File: config.mk
export PLATFORM = asap7
export DESIGN_NAME = data_reception_unit
export DESIGN_NICKNAME = d
export VERILOG_FILES = /design/src/rtl/data_rx_pkg.sv /design/src/rtl/data_reception_unit_sat_counter.sv /design/src/rtl/data_reception_unit.sv
export SDC_FILE = /design/constraint.sdc
export NUM_CORES = 1
export LEC_CHECK = 0
export ABC_AREA = 1
export BUFFER_PORTS_ARGS = -buffer_cell BUFx4_ASAP7_75t_R
export CAP_MARGIN = 25
export CORE_UTILIZATION = 50
export CORNER = BC
export CTS_CLUSTER_SIZE = 30
export DETAILED_ROUTE_END_ITERATION = 8
export GPL_TIMING_DRIVEN = 0
export PLACE_DENSITY = 0.83
export SLEW_MARGIN = 25
export SYNTH_ARGS = -nofsm -noshare
export SYNTH_HDL_FRONTEND = slang
export SYNTH_SLANG_ARGS = --single-unit
File: constraint.sdc
# times in ps, capacitances in fF
create_clock -name clk640MHz_i -period 230 [get_ports clk640MHz_i]
set_clock_uncertainty 5 [all_clocks]
set_input_delay 11.5 -clock clk640MHz_i [delete_from_list [all_inputs] [get_ports clk640MHz_i]]
set_output_delay 11.5 -clock clk640MHz_i [all_outputs]
set_load 3 [all_outputs]
File: src/rtl/data_rx_pkg.sv
// Shared types and constants for the serial word receiver.
// The frame length depends on the RX_PARITY_EN macro.
package data_rx_pkg;

    typedef enum logic [1:0] {
        IDLE   = 2'd0,
        DATA   = 2'd1,
        PARITY = 2'd2,
        STOP   = 2'd3
    } rx_state_e;

    localparam logic START_BIT = 1'b1;
    localparam logic STOP_BIT  = 1'b0;
    localparam logic IDLE_LVL  = 1'b0;

    localparam int RX_DATA_W = 32;
`ifdef RX_PARITY_EN
    localparam int PARITY_BITS = 1;
`else
    localparam int PARITY_BITS = 0;
`endif
    localparam int FRAME_LEN = 1 + RX_DATA_W + PARITY_BITS + 1;

endpackage

File: src/rtl/data_reception_unit_sat_counter.sv
// Saturating event counter with synchronous clear; clear beats increment.
module sat_counter #(
    parameter int CNT_W = 8
) (
    input  logic             clk,
    input  logic             rst,
    input  logic             clr,
    input  logic             inc,
    output logic [CNT_W-1:0] cnt
);

    logic [CNT_W-1:0] cnt_q, cnt_d;

    always_comb begin
        cnt_d = cnt_q;
        if (clr) begin
            cnt_d = '0;
        end else if (inc && (cnt_q != {CNT_W{1'b1}})) begin
            cnt_d = cnt_q + 1'b1;
        end
    end

    always_ff @(posedge clk) begin
        if (rst) begin
            cnt_q <= '0;
        end else begin
            cnt_q <= cnt_d;
        end
    end

    assign cnt = cnt_q;

endmodule

File: src/rtl/data_reception_unit.sv
// Serial frame receiver: reassembles framed words and writes good ones to the RX FIFO.
// Optional even-parity checking is enabled by defining RX_PARITY_EN.
module data_reception_unit
    import data_rx_pkg::*;
#(
    parameter int DATA_W = 32,
    parameter int CNT_W  = 8
) (
    input  logic              clk640MHz_i,
    input  logic              rst_i,
    input  logic              ser_data_i,
    input  logic              rx_fifo_full_i,
    output logic [DATA_W-1:0] rx_fifo_wdata_o,
    output logic              rx_fifo_wr_n_o,
    input  logic              clr_cnt_i,
    output logic [CNT_W-1:0]  frame_err_cnt_o,
    output logic [CNT_W-1:0]  parity_err_cnt_o,
    output logic [CNT_W-1:0]  ovf_cnt_o
);

    localparam int BC_W = (DATA_W > 1) ? $clog2(DATA_W) : 1;

    rx_state_e         state_q, state_d;
    logic              ser_q;
    logic [BC_W-1:0]   bit_cnt_q, bit_cnt_d;
    logic [DATA_W-1:0] shift_q, shift_d;
    logic [DATA_W-1:0] wdata_q, wdata_d;
    logic              wr_n_q, wr_n_d;
    logic              frame_err_inc;
    logic              ovf_inc;
`ifdef RX_PARITY_EN
    logic              acc_q, acc_d;
    logic              parity_err_inc;
`endif

    always_comb begin
        state_d       = state_q;
        bit_cnt_d     = bit_cnt_q;
        shift_d       = shift_q;
        wdata_d       = wdata_q;
        wr_n_d        = 1'b1;
        frame_err_inc = 1'b0;
        ovf_inc       = 1'b0;
`ifdef RX_PARITY_EN
        acc_d          = acc_q;
        parity_err_inc = 1'b0;
`endif
        case (state_q)
            IDLE: begin
                if (ser_q == START_BIT) begin
                    state_d   = DATA;
                    bit_cnt_d = '0;
`ifdef RX_PARITY_EN
                    acc_d     = 1'b0;
`endif
                end
            end
            DATA: begin
                shift_d   = {shift_q[DATA_W-2:0], ser_q};
                bit_cnt_d = bit_cnt_q + 1'b1;
`ifdef RX_PARITY_EN
                acc_d     = acc_q ^ ser_q;
`endif
                if (bit_cnt_q == BC_W'(DATA_W - 1)) begin
`ifdef RX_PARITY_EN
                    state_d = PARITY;
`else
                    state_d = STOP;
`endif
                end
            end
`ifdef RX_PARITY_EN
            PARITY: begin
                acc_d   = acc_q ^ ser_q;
                state_d = STOP;
            end
`endif
            STOP: begin
                // Exactly one outcome per frame; earlier checks take priority.
                state_d = IDLE;
                if (ser_q != STOP_BIT) begin
                    frame_err_inc = 1'b1;
`ifdef RX_PARITY_EN
                end else if (acc_q) begin
                    parity_err_inc = 1'b1;
`endif
                end else if (rx_fifo_full_i) begin
                    ovf_inc = 1'b1;
                end else begin
                    wdata_d = shift_q;
                    wr_n_d  = 1'b0;
                end
            end
            default: state_d = IDLE;
        endcase
    end

    always_ff @(posedge clk640MHz_i) begin
        if (rst_i) begin
            state_q   <= IDLE;
            ser_q     <= IDLE_LVL;
            bit_cnt_q <= '0;
            shift_q   <= '0;
            wdata_q   <= '0;
            wr_n_q    <= 1'b1;
`ifdef RX_PARITY_EN
            acc_q     <= 1'b0;
`endif
        end else begin
            state_q   <= state_d;
            ser_q     <= ser_data_i;
            bit_cnt_q <= bit_cnt_d;
            shift_q   <= shift_d;
            wdata_q   <= wdata_d;
            wr_n_q    <= wr_n_d;
`ifdef RX_PARITY_EN
            acc_q     <= acc_d;
`endif
        end
    end

    assign rx_fifo_wdata_o = wdata_q;
    assign rx_fifo_wr_n_o  = wr_n_q;

    sat_counter #(.CNT_W(CNT_W)) u_frame_err_cnt (
        .clk (clk640MHz_i),
        .rst (rst_i),
        .clr (clr_cnt_i),
        .inc (frame_err_inc),
        .cnt (frame_err_cnt_o)
    );

`ifdef RX_PARITY_EN
    sat_counter #(.CNT_W(CNT_W)) u_parity_err_cnt (
        .clk (clk640MHz_i),
        .rst (rst_i),
        .clr (clr_cnt_i),
        .inc (parity_err_inc),
        .cnt (parity_err_cnt_o)
    );
`else
    assign parity_err_cnt_o = '0;
`endif

    sat_counter #(.CNT_W(CNT_W)) u_ovf_cnt (
        .clk (clk640MHz_i),
        .rst (rst_i),
        .clr (clr_cnt_i),
        .inc (ovf_inc),
        .cnt (ovf_cnt_o)
    );

endmodule
# After elaboration in Yosys (flattened, before gate mapping)
# Index checks and enable logic that the tools add are counted.
dict set report totals {
  memories 0
  rom_bits 0
  out_inout_bits 57
  wordCells 40
  ff_bits 89
  in_bits 5
  latchBits 0
  ram_bits 0
}
dict set report op_classes {
  n_mul 0
  n_eq_ne 7
  magnitude_cmp 0
  n_div 0
  n_reduce_logical 9
  shifts 0
  n_addsub 3
  bitwise_logic 3
  muxes 10
}
# operator n
set ops {}
lappend ops {{$add A8 B1 Y8 const B} 2}
lappend ops {{$ne A8 B8 Y1 const B} 2}
lappend ops {{$pmux W5 S2} 1}
lappend ops {{$add A5 B1 Y5 const B} 1}
lappend ops {{$eq A5 B5 Y1 const B} 1}
lappend ops {{$mux W1} 5}
lappend ops {{$mux W5} 1}
lappend ops {{$mux W2} 2}
lappend ops {{$ne A2 B2 Y1 const B} 2}
lappend ops {{$pmux W2 S2} 1}
lappend ops {{$reduce_and A2 Y1} 2}
lappend ops {{$not A1 Y1} 3}
lappend ops {{$reduce_and A3 Y1} 1}
lappend ops {{$reduce_or A3 Y1} 1}
lappend ops {{$eq A2 B1 Y1 const B} 1}
lappend ops {{$eq A2 B2 Y1 const B} 1}
lappend ops {{$logic_and A1 B1 Y1} 2}
lappend ops {{$logic_not A2 Y1} 1}
lappend ops {{$reduce_bool A2 Y1} 1}
lappend ops {{$reduce_or A2 Y1} 1}

# Longest topological paths before layout
# Gate-level depths: netlist (run 1).
dict set report logic_depth {
  ltp_word 4
  ltp_mapped 7
  ltp_nobuf 7
}

# Hierarchy
# Synthesis (run 1) repeated with hierarchy kept, for this count alone.
dict set report unflattened {
  hier_cells 463
  area_unflattened_um2 60.215
}
# mod seq_area_each_um2 cells_per_inst area_per_inst_um2 n_inst
set by_module_without_submodules {}
lappend by_module_without_submodules {data_reception_unit 21.287 341 45.315 1}
lappend by_module_without_submodules {sat_counter 2.333 61 7.450 2}

# Least setup slack after synthesis (run 1)
# Ideal clock, no wire load.
dict set report synth_path {
  path_kind {reg-to-reg}
  from {register u_frame_err_cnt.cnt_q[0] (netlist: u_frame_err_cnt.cnt[0])}
  to {register u_frame_err_cnt.cnt_q[5] (netlist: u_frame_err_cnt.cnt[5])}
  slack_ps 51.2
  path_buffers 0
  stages_incl_launch_ff 8
  arrival_time_ps 162.4
  setup_ps 11.4
  period_less_slack_ps 178.8
  cell_sequence {DFFHQNx1 NOR2x2 NAND2x2 NOR2x2 AOI21x1 INVx3 NAND2x1 AOI21x1}
}
dict set report synth_via {
  elab_chain_len 2
  elab_cells_between_ends 3
}
# item line
set synth_lines {}
lappend synth_lines {{start: declaration} data_reception_unit_sat_counter.sv:12} ;# logic [CNT_W-1:0] cnt_q, cnt_d;
lappend synth_lines {{start signal: assignment} data_reception_unit_sat_counter.sv:27} ;# cnt_q <= cnt_d;
lappend synth_lines {{branches (longest 2 deep; another with $add A8 B1 Y8)} -}
# Several ways; the timed one is not identified.
# A chain may end at the register's enable or synchronous reset.

# Final worst setup path (run 1)
dict set report layout_path {
  from {register u_frame_err_cnt.cnt_q[0] (netlist: u_frame_err_cnt.cnt[0])}
  to {register u_frame_err_cnt.cnt_q[6] (netlist: u_frame_err_cnt.cnt[6])}
}
# Same word-level chain as after synthesis.

==> run metrics, run 1 <==
#FFs+latches synth=89; buffer depth of the longest clock path=2; DRT Pass-1 Iters=3; die width=about 13 um; global-route wire length before repair=1.478 mm; largest area contributor in the synthesized netlist=DFFHQNx1_ASAP7_75t_R; Floorplan Core Area=107.5 sq um; Post-CTS Setup Bufs=0; fin. max-slew vios=0; critical register-to-register path startpoint=u_frame_err_cnt.cnt[0]; fmax=5.174 GHz; synth unique cells=27; starting density of the core=between 50% and 60%; Nets=503; worst-skew pair later-pin latency=52 ps; wire length on M3=about 400 um; CP peak stage delay=between 50 and 60 ps; total power per unit cell area=15960 nW/um^2; Die Y-Extent=12.53 um; share of synthesized area occupied by flip-flops and latches=46.84%; routed vias/inst=5.929; max-capacitance violation count=0; total clock buffers created by CTS=9; htree depth=3; critical path startpoint=u_frame_err_cnt.cnt[0]; summed instance area of the synthesized netlist=55.40 sq um; clock root buffer master=BUFx2_ASAP7_75t_R; startpoint types=flop; overall power=0.001057 W; crit path time final=193.3 ps; transition time at the pin with the least slew margin=69.89 ps; sum of buffers and inverters on the critical path=1; register clock-pin slew on the reported worst setup and hold paths=approximately 36 ps; Critical Path Sink=u_frame_err_cnt.cnt[6]; synthesized instance count=418; Iteration-0 DRC Markers=76; result of the run=finished clean; overflow left after global routing=0; layout overhead on the synthesized area=19.50%; average detailed-routed wire length per instance=1.494 um; maximum number of pins on one net before global-route repair=18; final hold violation count=0; vias in the first global route=3468; unrepaired setup endpoints after global routing=false; normalized max-slew margin=78.16%; Slowest cell on crit path=DFFHQNx1_ASAP7_75t_R; all-layer global routing usage=7.223%; Synth warnings=1; minimum setup slack among reg-to-reg paths=37 ps; number of placed I/O pins=62; wl on M2=341 um; cells on worst reg2reg path=7; DIE AREA=roughly 160 sq um; number of sinks driven by the clock tree=89; placer's final routability congestion estimate=0.5203; endpoints failing setup=0; Lkg Pwr=37.92 nW; share of final-layout standard cells stronger than drive strength 1=26.84%; quantity of I/O buffers inserted on ports=53; worst flop-to-flop path endpoint=u_frame_err_cnt.cnt[6]; endpoint kind of the worst setup timing path=flop; Most Frequent Cell on Critical Path=NOR2x2_ASAP7_75t_R; fraction of post-synthesis cell area in the top cell type by area=between 40% and 50%; via count of the routed design=3433; ordered list of cells on the worst path=NOR2x2 > NAND2x2 > NOR2x2 > AOI21x1 > INVx3 > AOI21x1 > NOR2x2; Required @ worst endpoint=274 ps; remaining antenna violation count after routing=0; Max IR drop VDD=5.825 mV; final worst path period share=84.03%; type of the worst setup path=flop to flop; family of cells with the greatest summed delay on the critical path=flip-flops; CTS tree=built; path category of the worst min-delay check=primary input to flop; Area contributors post-synth=DFFHQNx1_ASAP7_75t_R, AOI21x1_ASAP7_75t_R, AO21x1_ASAP7_75t_R, INVx1_ASAP7_75t_R, BUFx2_ASAP7_75t_R; hold_buf cts=9; routed wire length on M4=77 um; cell count along the critical path=7; post-CTS sizing=0; standard-cell row count=38; antenna diode count=0; synthesized area per cell=0.1325 sq um; detailed-route DRC error count=0; arrival time at the worst endpoint=238 ps; crit-path max FO=8; HPWL reported at the end of detailed placement=663.7 um; total length of routed wires=865 um; total negative slack=0 ps
==> worst register-to-register path, stage by stage (launching register included) <==
cell	delay (ps)
DFFHQNx1_ASAP7_75t_R	59
NOR2x2_ASAP7_75t_R	22
NAND2x2_ASAP7_75t_R	15
NOR2x2_ASAP7_75t_R	13
AOI21x1_ASAP7_75t_R	37
INVx3_ASAP7_75t_R	18
AOI21x1_ASAP7_75t_R	16
NOR2x2_ASAP7_75t_R	8
==> cell usage in the layout (no fill, tap or decap), drive strengths merged <==
| cell | netlist | layout |
|---|---|---|
| AO31 | 1 | 1 |
| DFFHQN | 89 | 89 |
| OAI21 | 4 | 4 |
| BUF | 28 | 100 |
| AO21 | 71 | 71 |
| NOR2 | 25 | 25 |
| AND3 | 5 | 5 |
| AND2 | 5 | 5 |
| OAI22 | 1 | 1 |
| XOR2 | 6 | 6 |
| TIELO | 1 | 8 |
| INV | 67 | 70 |
| NAND3 | 2 | 2 |
| NAND2 | 23 | 23 |
| OA21 | 6 | 6 |
| AOI211 | 1 | 1 |
| AOI22 | 1 | 1 |
| AND4 | 3 | 3 |
| NOR3 | 1 | 1 |
| CKINVDC | 0 | 3 |
| AOI21 | 78 | 78 |
==> worst min-delay path by stage <==
stage               slack, ps  endpoint        from  depth (start not counted)
floorplan                   9     ser_q  ser_data_i                          1
global placement           26     ser_q  ser_data_i                          2
detailed placement         27     ser_q  ser_data_i                          2
CTS                         4     ser_q  ser_data_i                          5
global route                1     ser_q  ser_data_i                          5
finish                      6     ser_q  ser_data_i                          5
==> registers in the layout, indices dropped and copies added (netlist names) <==
register,cells
state_q,2
u_ovf_cnt.cnt,8
bit_cnt_q,5
shift_q,32
ser_q,1
u_frame_err_cnt.cnt,8
rx_fifo_wr_n_o,1
rx_fifo_wdata_o,32
==> layer usage <==
layer | vias to the layer above | track usage [%] | part of all wire (%)
M2 | 1764 | 15.73 | 39
M1 | 1493 | - | -
M6 | 0 | 0 | 0
M4 | 39 | 2.786 | 8.9
M5 | 0 | 2.800 | 3.8
M3 | 137 | 14.18 | 48
M7 | - | 0 | 0
==> power by group <==
part           total [W]  internal [W]  leakage (nW)  switching (W)
Combinational  0.0000912     0.0000394          22.2      0.0000517
Clock           0.000343      0.000111          1.19       0.000232
Sequential      0.000622      0.000604          14.6      0.0000182
==> final cells by class <==
class	count	area [sq um]
sequential	89	25.95
clock inverter	6	1.327
clock buffer	10	0.8894
buffer	28	2.041
inverter	67	3.076
multi-input combinational	233	24.29
fill	539	41.28
tap	76	2.216
timing repair buffer	62	6.065
tie	8	0.3499
==> cell usage after synthesis <==
master,count
NOR2x1_ASAP7_75t_R,20
AOI21x1_ASAP7_75t_R,78
XOR2x2_ASAP7_75t_R,5
AND3x1_ASAP7_75t_R,4
INVx6_ASAP7_75t_R,1
INVx2_ASAP7_75t_R,3
AND2x2_ASAP7_75t_R,5
BUFx2_ASAP7_75t_R,28
NAND2x1_ASAP7_75t_R,22
OA21x2_ASAP7_75t_R,6
OAI21x1_ASAP7_75t_R,4
NOR3x1_ASAP7_75t_R,1
DFFHQNx1_ASAP7_75t_R,89
INVx1_ASAP7_75t_R,62
NOR2x2_ASAP7_75t_R,5
AOI211x1_ASAP7_75t_R,1
TIELOx1_ASAP7_75t_R,1
INVx3_ASAP7_75t_R,1
NAND2x2_ASAP7_75t_R,1
NAND3x1_ASAP7_75t_R,2
AND3x2_ASAP7_75t_R,1
OAI22x1_ASAP7_75t_R,1
AOI22x1_ASAP7_75t_R,1
XOR2x1_ASAP7_75t_R,1
AO21x1_ASAP7_75t_R,71
AO31x2_ASAP7_75t_R,1
AND4x1_ASAP7_75t_R,3
==> cells by family (layout without fill, tap and decap cells) <==
logic type | Yosys count | in the layout | synth area share (%)
other cells | 1 | 8 | 0.07895
buf+inv | 95 | 173 | 9.237
xor+xnor | 6 | 6 | 1.763
compound gates | 163 | 163 | 30.84
simple gates | 64 | 64 | 11.24
flops | 89 | 89 | 46.84
==> metrics by stage <==
| stage | worst slack (ps) | hold slack, ps | instance area (sq um) | std cells | utilization, % |
|---|---|---|---|---|---|
| CTS | 37.79 | 4.166 | 66.21 | 579 | 61.60 |
| global placement | 40.76 | 26.45 | 63.34 | 554 | 58.93 |
| floorplan | 51.20 | 8.653 | 55.71 | 425 | - |
| finish | 36.72 | 6.313 | 66.21 | 579 | 61.60 |
| detailed placement | 38.14 | 26.51 | 63.34 | 554 | 58.93 |
| global route | 29.43 | 1.489 | 66.21 | 579 | 61.60 |
No activity file was read; power rests on OpenSTA's default activity.
==> inputs of run 2 (changes only) <==
- PLACE_DENSITY: 0.83 -> 0.85
- clock period: 230 -> 160 ps (I/O delays scaled with it)
==> run 2 against run 1 <==
Against the previous run: the run now ends with setup timing unresolved; critical path depth unchanged; maximum frequency increased by 18%; cell count increased by 6.0%; cell area increased by 7.5%; power increased by 49%; critical endpoint is now u_frame_err_cnt.cnt[5]; worst hold slack got worse by 2.2 ps; sequential share of layout area decreased by 2.6 points; sequential power increased by 44%; register-to-register slack got worse by 40 ps; highest routed layer unchanged; clock power increased by 59%; setup slack got worse by 40 ps; critical path type unchanged.
==> run metrics, run 2 (synthesized netlist as in run 1, its figures left out) <==
result of the run=finished, violations left; violated checks=setup timing; path category of the worst min-delay check=primary input to flop; fmax=6.127 GHz; Floorplan Core Area=107.5 sq um; part of the power in combinational logic=8.7%; endpoints failing setup=30; Internal Pwr Total=0.001157 W; total power per unit cell area=~22000 nW/um^2; DIE AREA=156.9 sq um; Lkg Pwr=45.99 nW; startpoint types=flop; normalized max-slew margin=84.17%; transition time at the pin with the least slew margin=approximately 51 ps; Iteration-0 DRC Markers=56; number of placed I/O pins=62; arrival time at the worst endpoint=200 ps; Post-Place Cell Area=63.63 sq um; fraction of power consumed by the clock network=34.7%; unrepaired setup endpoints after global routing=true; maximum number of pins on one net before global-route repair=17; vias in the first global route=3718; Die Y-Extent=about 13 um; total length of routed wires=974 um; routed vias/inst=6.039; buffer depth of the longest clock path=2; final worst path period share=102.0%; placer's final routability congestion estimate=0.5312; Max IR drop VDD=8.110 mV; endpoint kind of the worst setup timing path=flop; share of final-layout standard cells stronger than drive strength 1=between 30% and 40%; final hold violation count=0; remaining antenna violation count after routing=0; starting density of the core=51.55%; worst setup margin=-3.201 ps; quantity of I/O buffers inserted on ports=53; worst-skew pair later-pin latency=51 ps; die width=~13 um; register clock-pin slew on the reported worst setup and hold paths=34 ps; detailed-route DRC error count=0; antenna diode count=0; average detailed-routed wire length per instance=between 1.5 and 2 um; Required @ worst endpoint=196 ps; fin. max-slew vios=0; Net Switching=0.0004204 W; number of sinks driven by the clock tree=89; max-capacitance violation count=0; overall power=roughly 0.0016 W; total clock buffers created by CTS=9; HPWL reported at the end of detailed placement=694.5 um; most frequent standard cell in the layout excluding fill and tap cells=DFFHQNx1_ASAP7_75t_R; sequential share of power=56.7%; global-route wire length before repair=1.611 mm; switching share of power=26.65%; overflow left after global routing=0; crit path time final=about 160 ps; most used cells in the layout excluding fill and tap cells=DFFHQNx1_ASAP7_75t_R, AOI21x1_ASAP7_75t_R, AO21x1_ASAP7_75t_R, INVx1_ASAP7_75t_R, BUFx4_ASAP7_75t_R; htree depth=3; Nets=538; CTS tree=built; crit-path max FO=4; type of the worst setup path=flop to flop; fin area=71.18 sq um; layout overhead on the synthesized area=28.47%; Placed Instances=554; Layout Cells excl Fill=around 600; clock root buffer master=BUFx2_ASAP7_75t_R; all-layer global routing usage=7.888%; standard-cell row count=38; via count of the routed design=~3.7k; DRT Pass-1 Iters=2
-- run 2: path summary, 6_finish.rpt --
path                                from                     end  slack, ps  cells after the start
setup / recovery  u_frame_err_cnt.cnt[0]  u_frame_err_cnt.cnt[5]         -3                      7
hold / removal                ser_data_i                   ser_q          4                      5
setup reg to reg  u_frame_err_cnt.cnt[0]  u_frame_err_cnt.cnt[5]         -3                      7
hold reg to reg              shift_q[28]             shift_q[29]         30                      1
-- run 2: per-stage QoR --
| stage | hold WS (ps) | setup slack [ps] | util, % | setup TNS, ps |
|---|---|---|---|---|
| 5_1_grt | 1.036 | -8.013 | 66.22 | -335.5 |
| 3_3_place_gp | 23.09 | -22.50 | 59.20 | -991.6 |
| 3_5_place_dp | 23.17 | -23.66 | 59.20 | -980.0 |
| 6_report | 4.142 | -3.201 | 66.22 | -34.57 |
| 4_1_cts | 2.419 | -2.837 | 64.85 | -29.36 |
| 2_1_floorplan | 5.153 | -12.63 | - | -185.9 |
-- run 2: power groups by stage --
stage / combinational (W) / clock (W) / sequential, W
3_5_place_dp: 0.000126 / 0 / 0.000926
3_3_place_gp: 0.000124 / 0 / 0.000926
4_1_cts: 0.000136 / 0.000551 / 0.000894
5_1_grt: 0.000143 / 0.000573 / 0.000897
2_1_floorplan: 0.000112 / 0 / 0.000924
6_report: 0.000137 / 0.000547 / 0.000894
-- run 2: final cells by class --
cell class / count / area (sq um)
Sequential cell: 89 / 26.03
Buffer: 28 / 2.581
Tap cell: 76 / 2.216
Multi-Input combinational cell: 234 / 25.14
Tie cell: 8 / 0.3499
Inverter: 67 / 3.251
Fill cell: 499 / 36.30
Timing Repair Buffer: 96 / 9.390
Clock inverter: 5 / 0.9040
Clock buffer: 11 / 1.327
-- run 2: layer usage --
metal  track usage (%)  vias to the layer above  wire (um)
M1                   -                     1563          -
M2               16.26                     1947        342
M3               16.67                      160        508
M4               3.021                       38         89
M5               2.504                        0         33
M6                   0                        0          0
M7                   0                        -          0
-- run 2: worst max-delay path, cell delays in order, from the launching register on --
cell                  delay, ps
DFFHQNx2_ASAP7_75t_R         52
NOR2x2_ASAP7_75t_R           16
NAND2x2_ASAP7_75t_R          14
NOR2x2_ASAP7_75t_R           12
AOI21x1_ASAP7_75t_R          16
BUFx3_ASAP7_75t_R            20
OAI21x1_ASAP7_75t_R          10
AOI21x1_ASAP7_75t_R           8
-- run 2: timing repair --
item                       4_1_cts  5_1_grt
gates cloned                     2        1
setup buffers                   22       10
setup endpoints to repair       81       82
hold endpoints to repair        32        0
pin swaps                        7       17
hold buffers                     9        0
resized for setup               36       16
==> inputs of run 3 (changes only) <==
- PLACE_DENSITY: 0.85 -> not set
- PLACE_DENSITY_LB_ADDON: not set -> 0.3
==> run 3 against run 2 <==
Against the previous run: the flow still finishes with violations (setup timing); core utilization unchanged; die area stayed put; cell area unchanged; largest cell class unchanged; largest power group unchanged.
==> run metrics, run 3 (synthesized netlist as in run 1, its figures left out) <==
Nets=532; type of the worst setup path=flop to flop; endpoints failing setup=48; max-capacitance violation count=0; layout overhead on the synthesized area=28.47%; DIE AREA=156.9 sq um; number of sinks driven by the clock tree=89; worst-skew pair later-pin latency=50 ps; Iteration-0 DRC Markers=46; arrival time at the worst endpoint=205 ps; die width=~13 um; routed vias/inst=between 6 and 7; register clock-pin slew on the reported worst setup and hold paths=around 34 ps; DRT Pass-1 Iters=2; Die Y-Extent=12.53 um; most frequent standard cell in the layout excluding fill and tap cells=DFFHQNx1_ASAP7_75t_R; violated checks=setup timing; Lkg Pwr=roughly 47 nW; vias in the first global route=between 3k and 4k; most used cells in the layout excluding fill and tap cells=DFFHQNx1_ASAP7_75t_R, AOI21x1_ASAP7_75t_R, AO21x1_ASAP7_75t_R, INVx1_ASAP7_75t_R, BUFx4_ASAP7_75t_R; path category of the worst min-delay check=primary input to flop; all-layer global routing usage=between 7 and 8%; crit path time final=169.7 ps; ordered list of cells on the worst path=NOR2x2 > AND3x4 > INVx6 > AO21x1 > AOI21x1; total length of routed wires=946 um; GR M3 Demand/Resource=14.52%; standard-cell row count=38; sum of buffers and inverters on the critical path=1; Slowest cell on crit path=DFFHQNx2_ASAP7_75t_R; minimum setup slack among reg-to-reg paths=-10 ps; antenna diode count=0; global routing usage on M4=2.839%; htree depth=3; normalized max-slew margin=82.39%; Required @ worst endpoint=about 200 ps; busiest layer in global routing=M2; global-route wire length before repair=between 1.5 and 2 mm; maximum number of pins on one net before global-route repair=16; Floorplan Core Area=107.5 sq um; via count of the routed design=3680; unrepaired setup endpoints after global routing=true; placer's final routability congestion estimate=0.5218; fin. max-slew vios=0; family of cells with the greatest summed delay on the critical path=flip-flops; Placed Instances=554; result of the run=finished, violations left; total power per unit cell area=23280 nW/um^2; startpoint types=flop; number of placed I/O pins=62; crit-path max FO=8; total clock buffers created by CTS=9; endpoint kind of the worst setup timing path=flop; number of fill cells in the layout=536; detailed-route DRC error count=0; CP peak stage delay=56 ps; final worst path period share=106.0%; utilization after layout=66.22%; Layout Cells excl Fill=608; Post-Place Worst Slack=-23.94 ps; remaining antenna violation count after routing=0; M2 track demand over resource=17.80%; worst setup margin=-9.652 ps; average detailed-routed wire length per instance=1.556 um; quantity of I/O buffers inserted on ports=53; CTS tree=built; HPWL reported at the end of detailed placement=647.8 um; share of final-layout standard cells stronger than drive strength 1=32.71%; final hold violation count=0; overall power=about 0.0017 W; Max IR drop VDD=9.317 mV; transition time at the pin with the least slew margin=approximately 56 ps; starting density of the core=~50%; buffer depth of the longest clock path=2; final hold slack=approximately 5.1 ps; overflow left after global routing=0; fmax=5.894 GHz; clock root buffer master=BUFx2_ASAP7_75t_R
-- run 3: routing by layer --
layer	wire length (um)	vias up
M7	0	-
M6	0	0
M5	30	0
M4	82	38
M3	453	153
M2	380	1939
M1	-	1550
-- run 3: worst min-delay path, delay by kind of cell --
family        cells  cell delay (ps)
simple gates      1               13
buf+inv           4               52
-- run 3: cell type report --
| class | instances | area, sq um | area share [%] |
|---|---|---|---|
| tie | 8 | 0.3499 | 0.4916 |
| buffer | 28 | 3.062 | 4.302 |
| timing repair buffer | 91 | 9.244 | 12.99 |
| inverter | 67 | 3.178 | 4.465 |
| clock inverter | 2 | 0.4520 | 0.6350 |
| sequential | 89 | 26.01 | 36.54 |
| multi-input combinational | 233 | 24.76 | 34.78 |
| tap | 76 | 2.216 | 3.113 |
| clock buffer | 14 | 1.910 | 2.683 |
-- run 3: final timing paths --
kind	cells after the start	end	from
min	5	ser_q	ser_data_i
min reg2reg	1	shift_q[16]	shift_q[15]
max reg2reg	5	rx_fifo_wdata_o[19]	state_q[1]
max	5	rx_fifo_wdata_o[19]	state_q[1]
-- run 3: per-stage QoR --
| stage | area [sq um] | TNS, ps |
|---|---|---|
| floorplan | 56.00 | -185.9 |
| global placement | 63.63 | -956.7 |
| detailed placement | 63.63 | -1025 |
| CTS | 69.65 | -74.67 |
| global route | 71.18 | -546.1 |
| finish | 71.18 | -264.7 |
-- run 3: what timing repair did --
action	4_1_cts	5_1_grt
gates resized for setup	32	24
hold buffers	8	0
pin swaps	7	4
endpoints found under the hold margin	31	0
setup buffers	19	5
endpoints found under the setup margin	80	79
gates cloned	4	2
-- run 3: power breakdown --
| group | internal (W) | leakage (nW) | switching [W] |
|---|---|---|---|
| Sequential | 0.000868 | 14.7 | 0.0000258 |
| Combinational | 0.0000622 | 30.3 | 0.0000781 |
| Clock | 0.000316 | 1.82 | 0.000307 |
| Total | 0.00125 | 46.9 | 0.000411 |
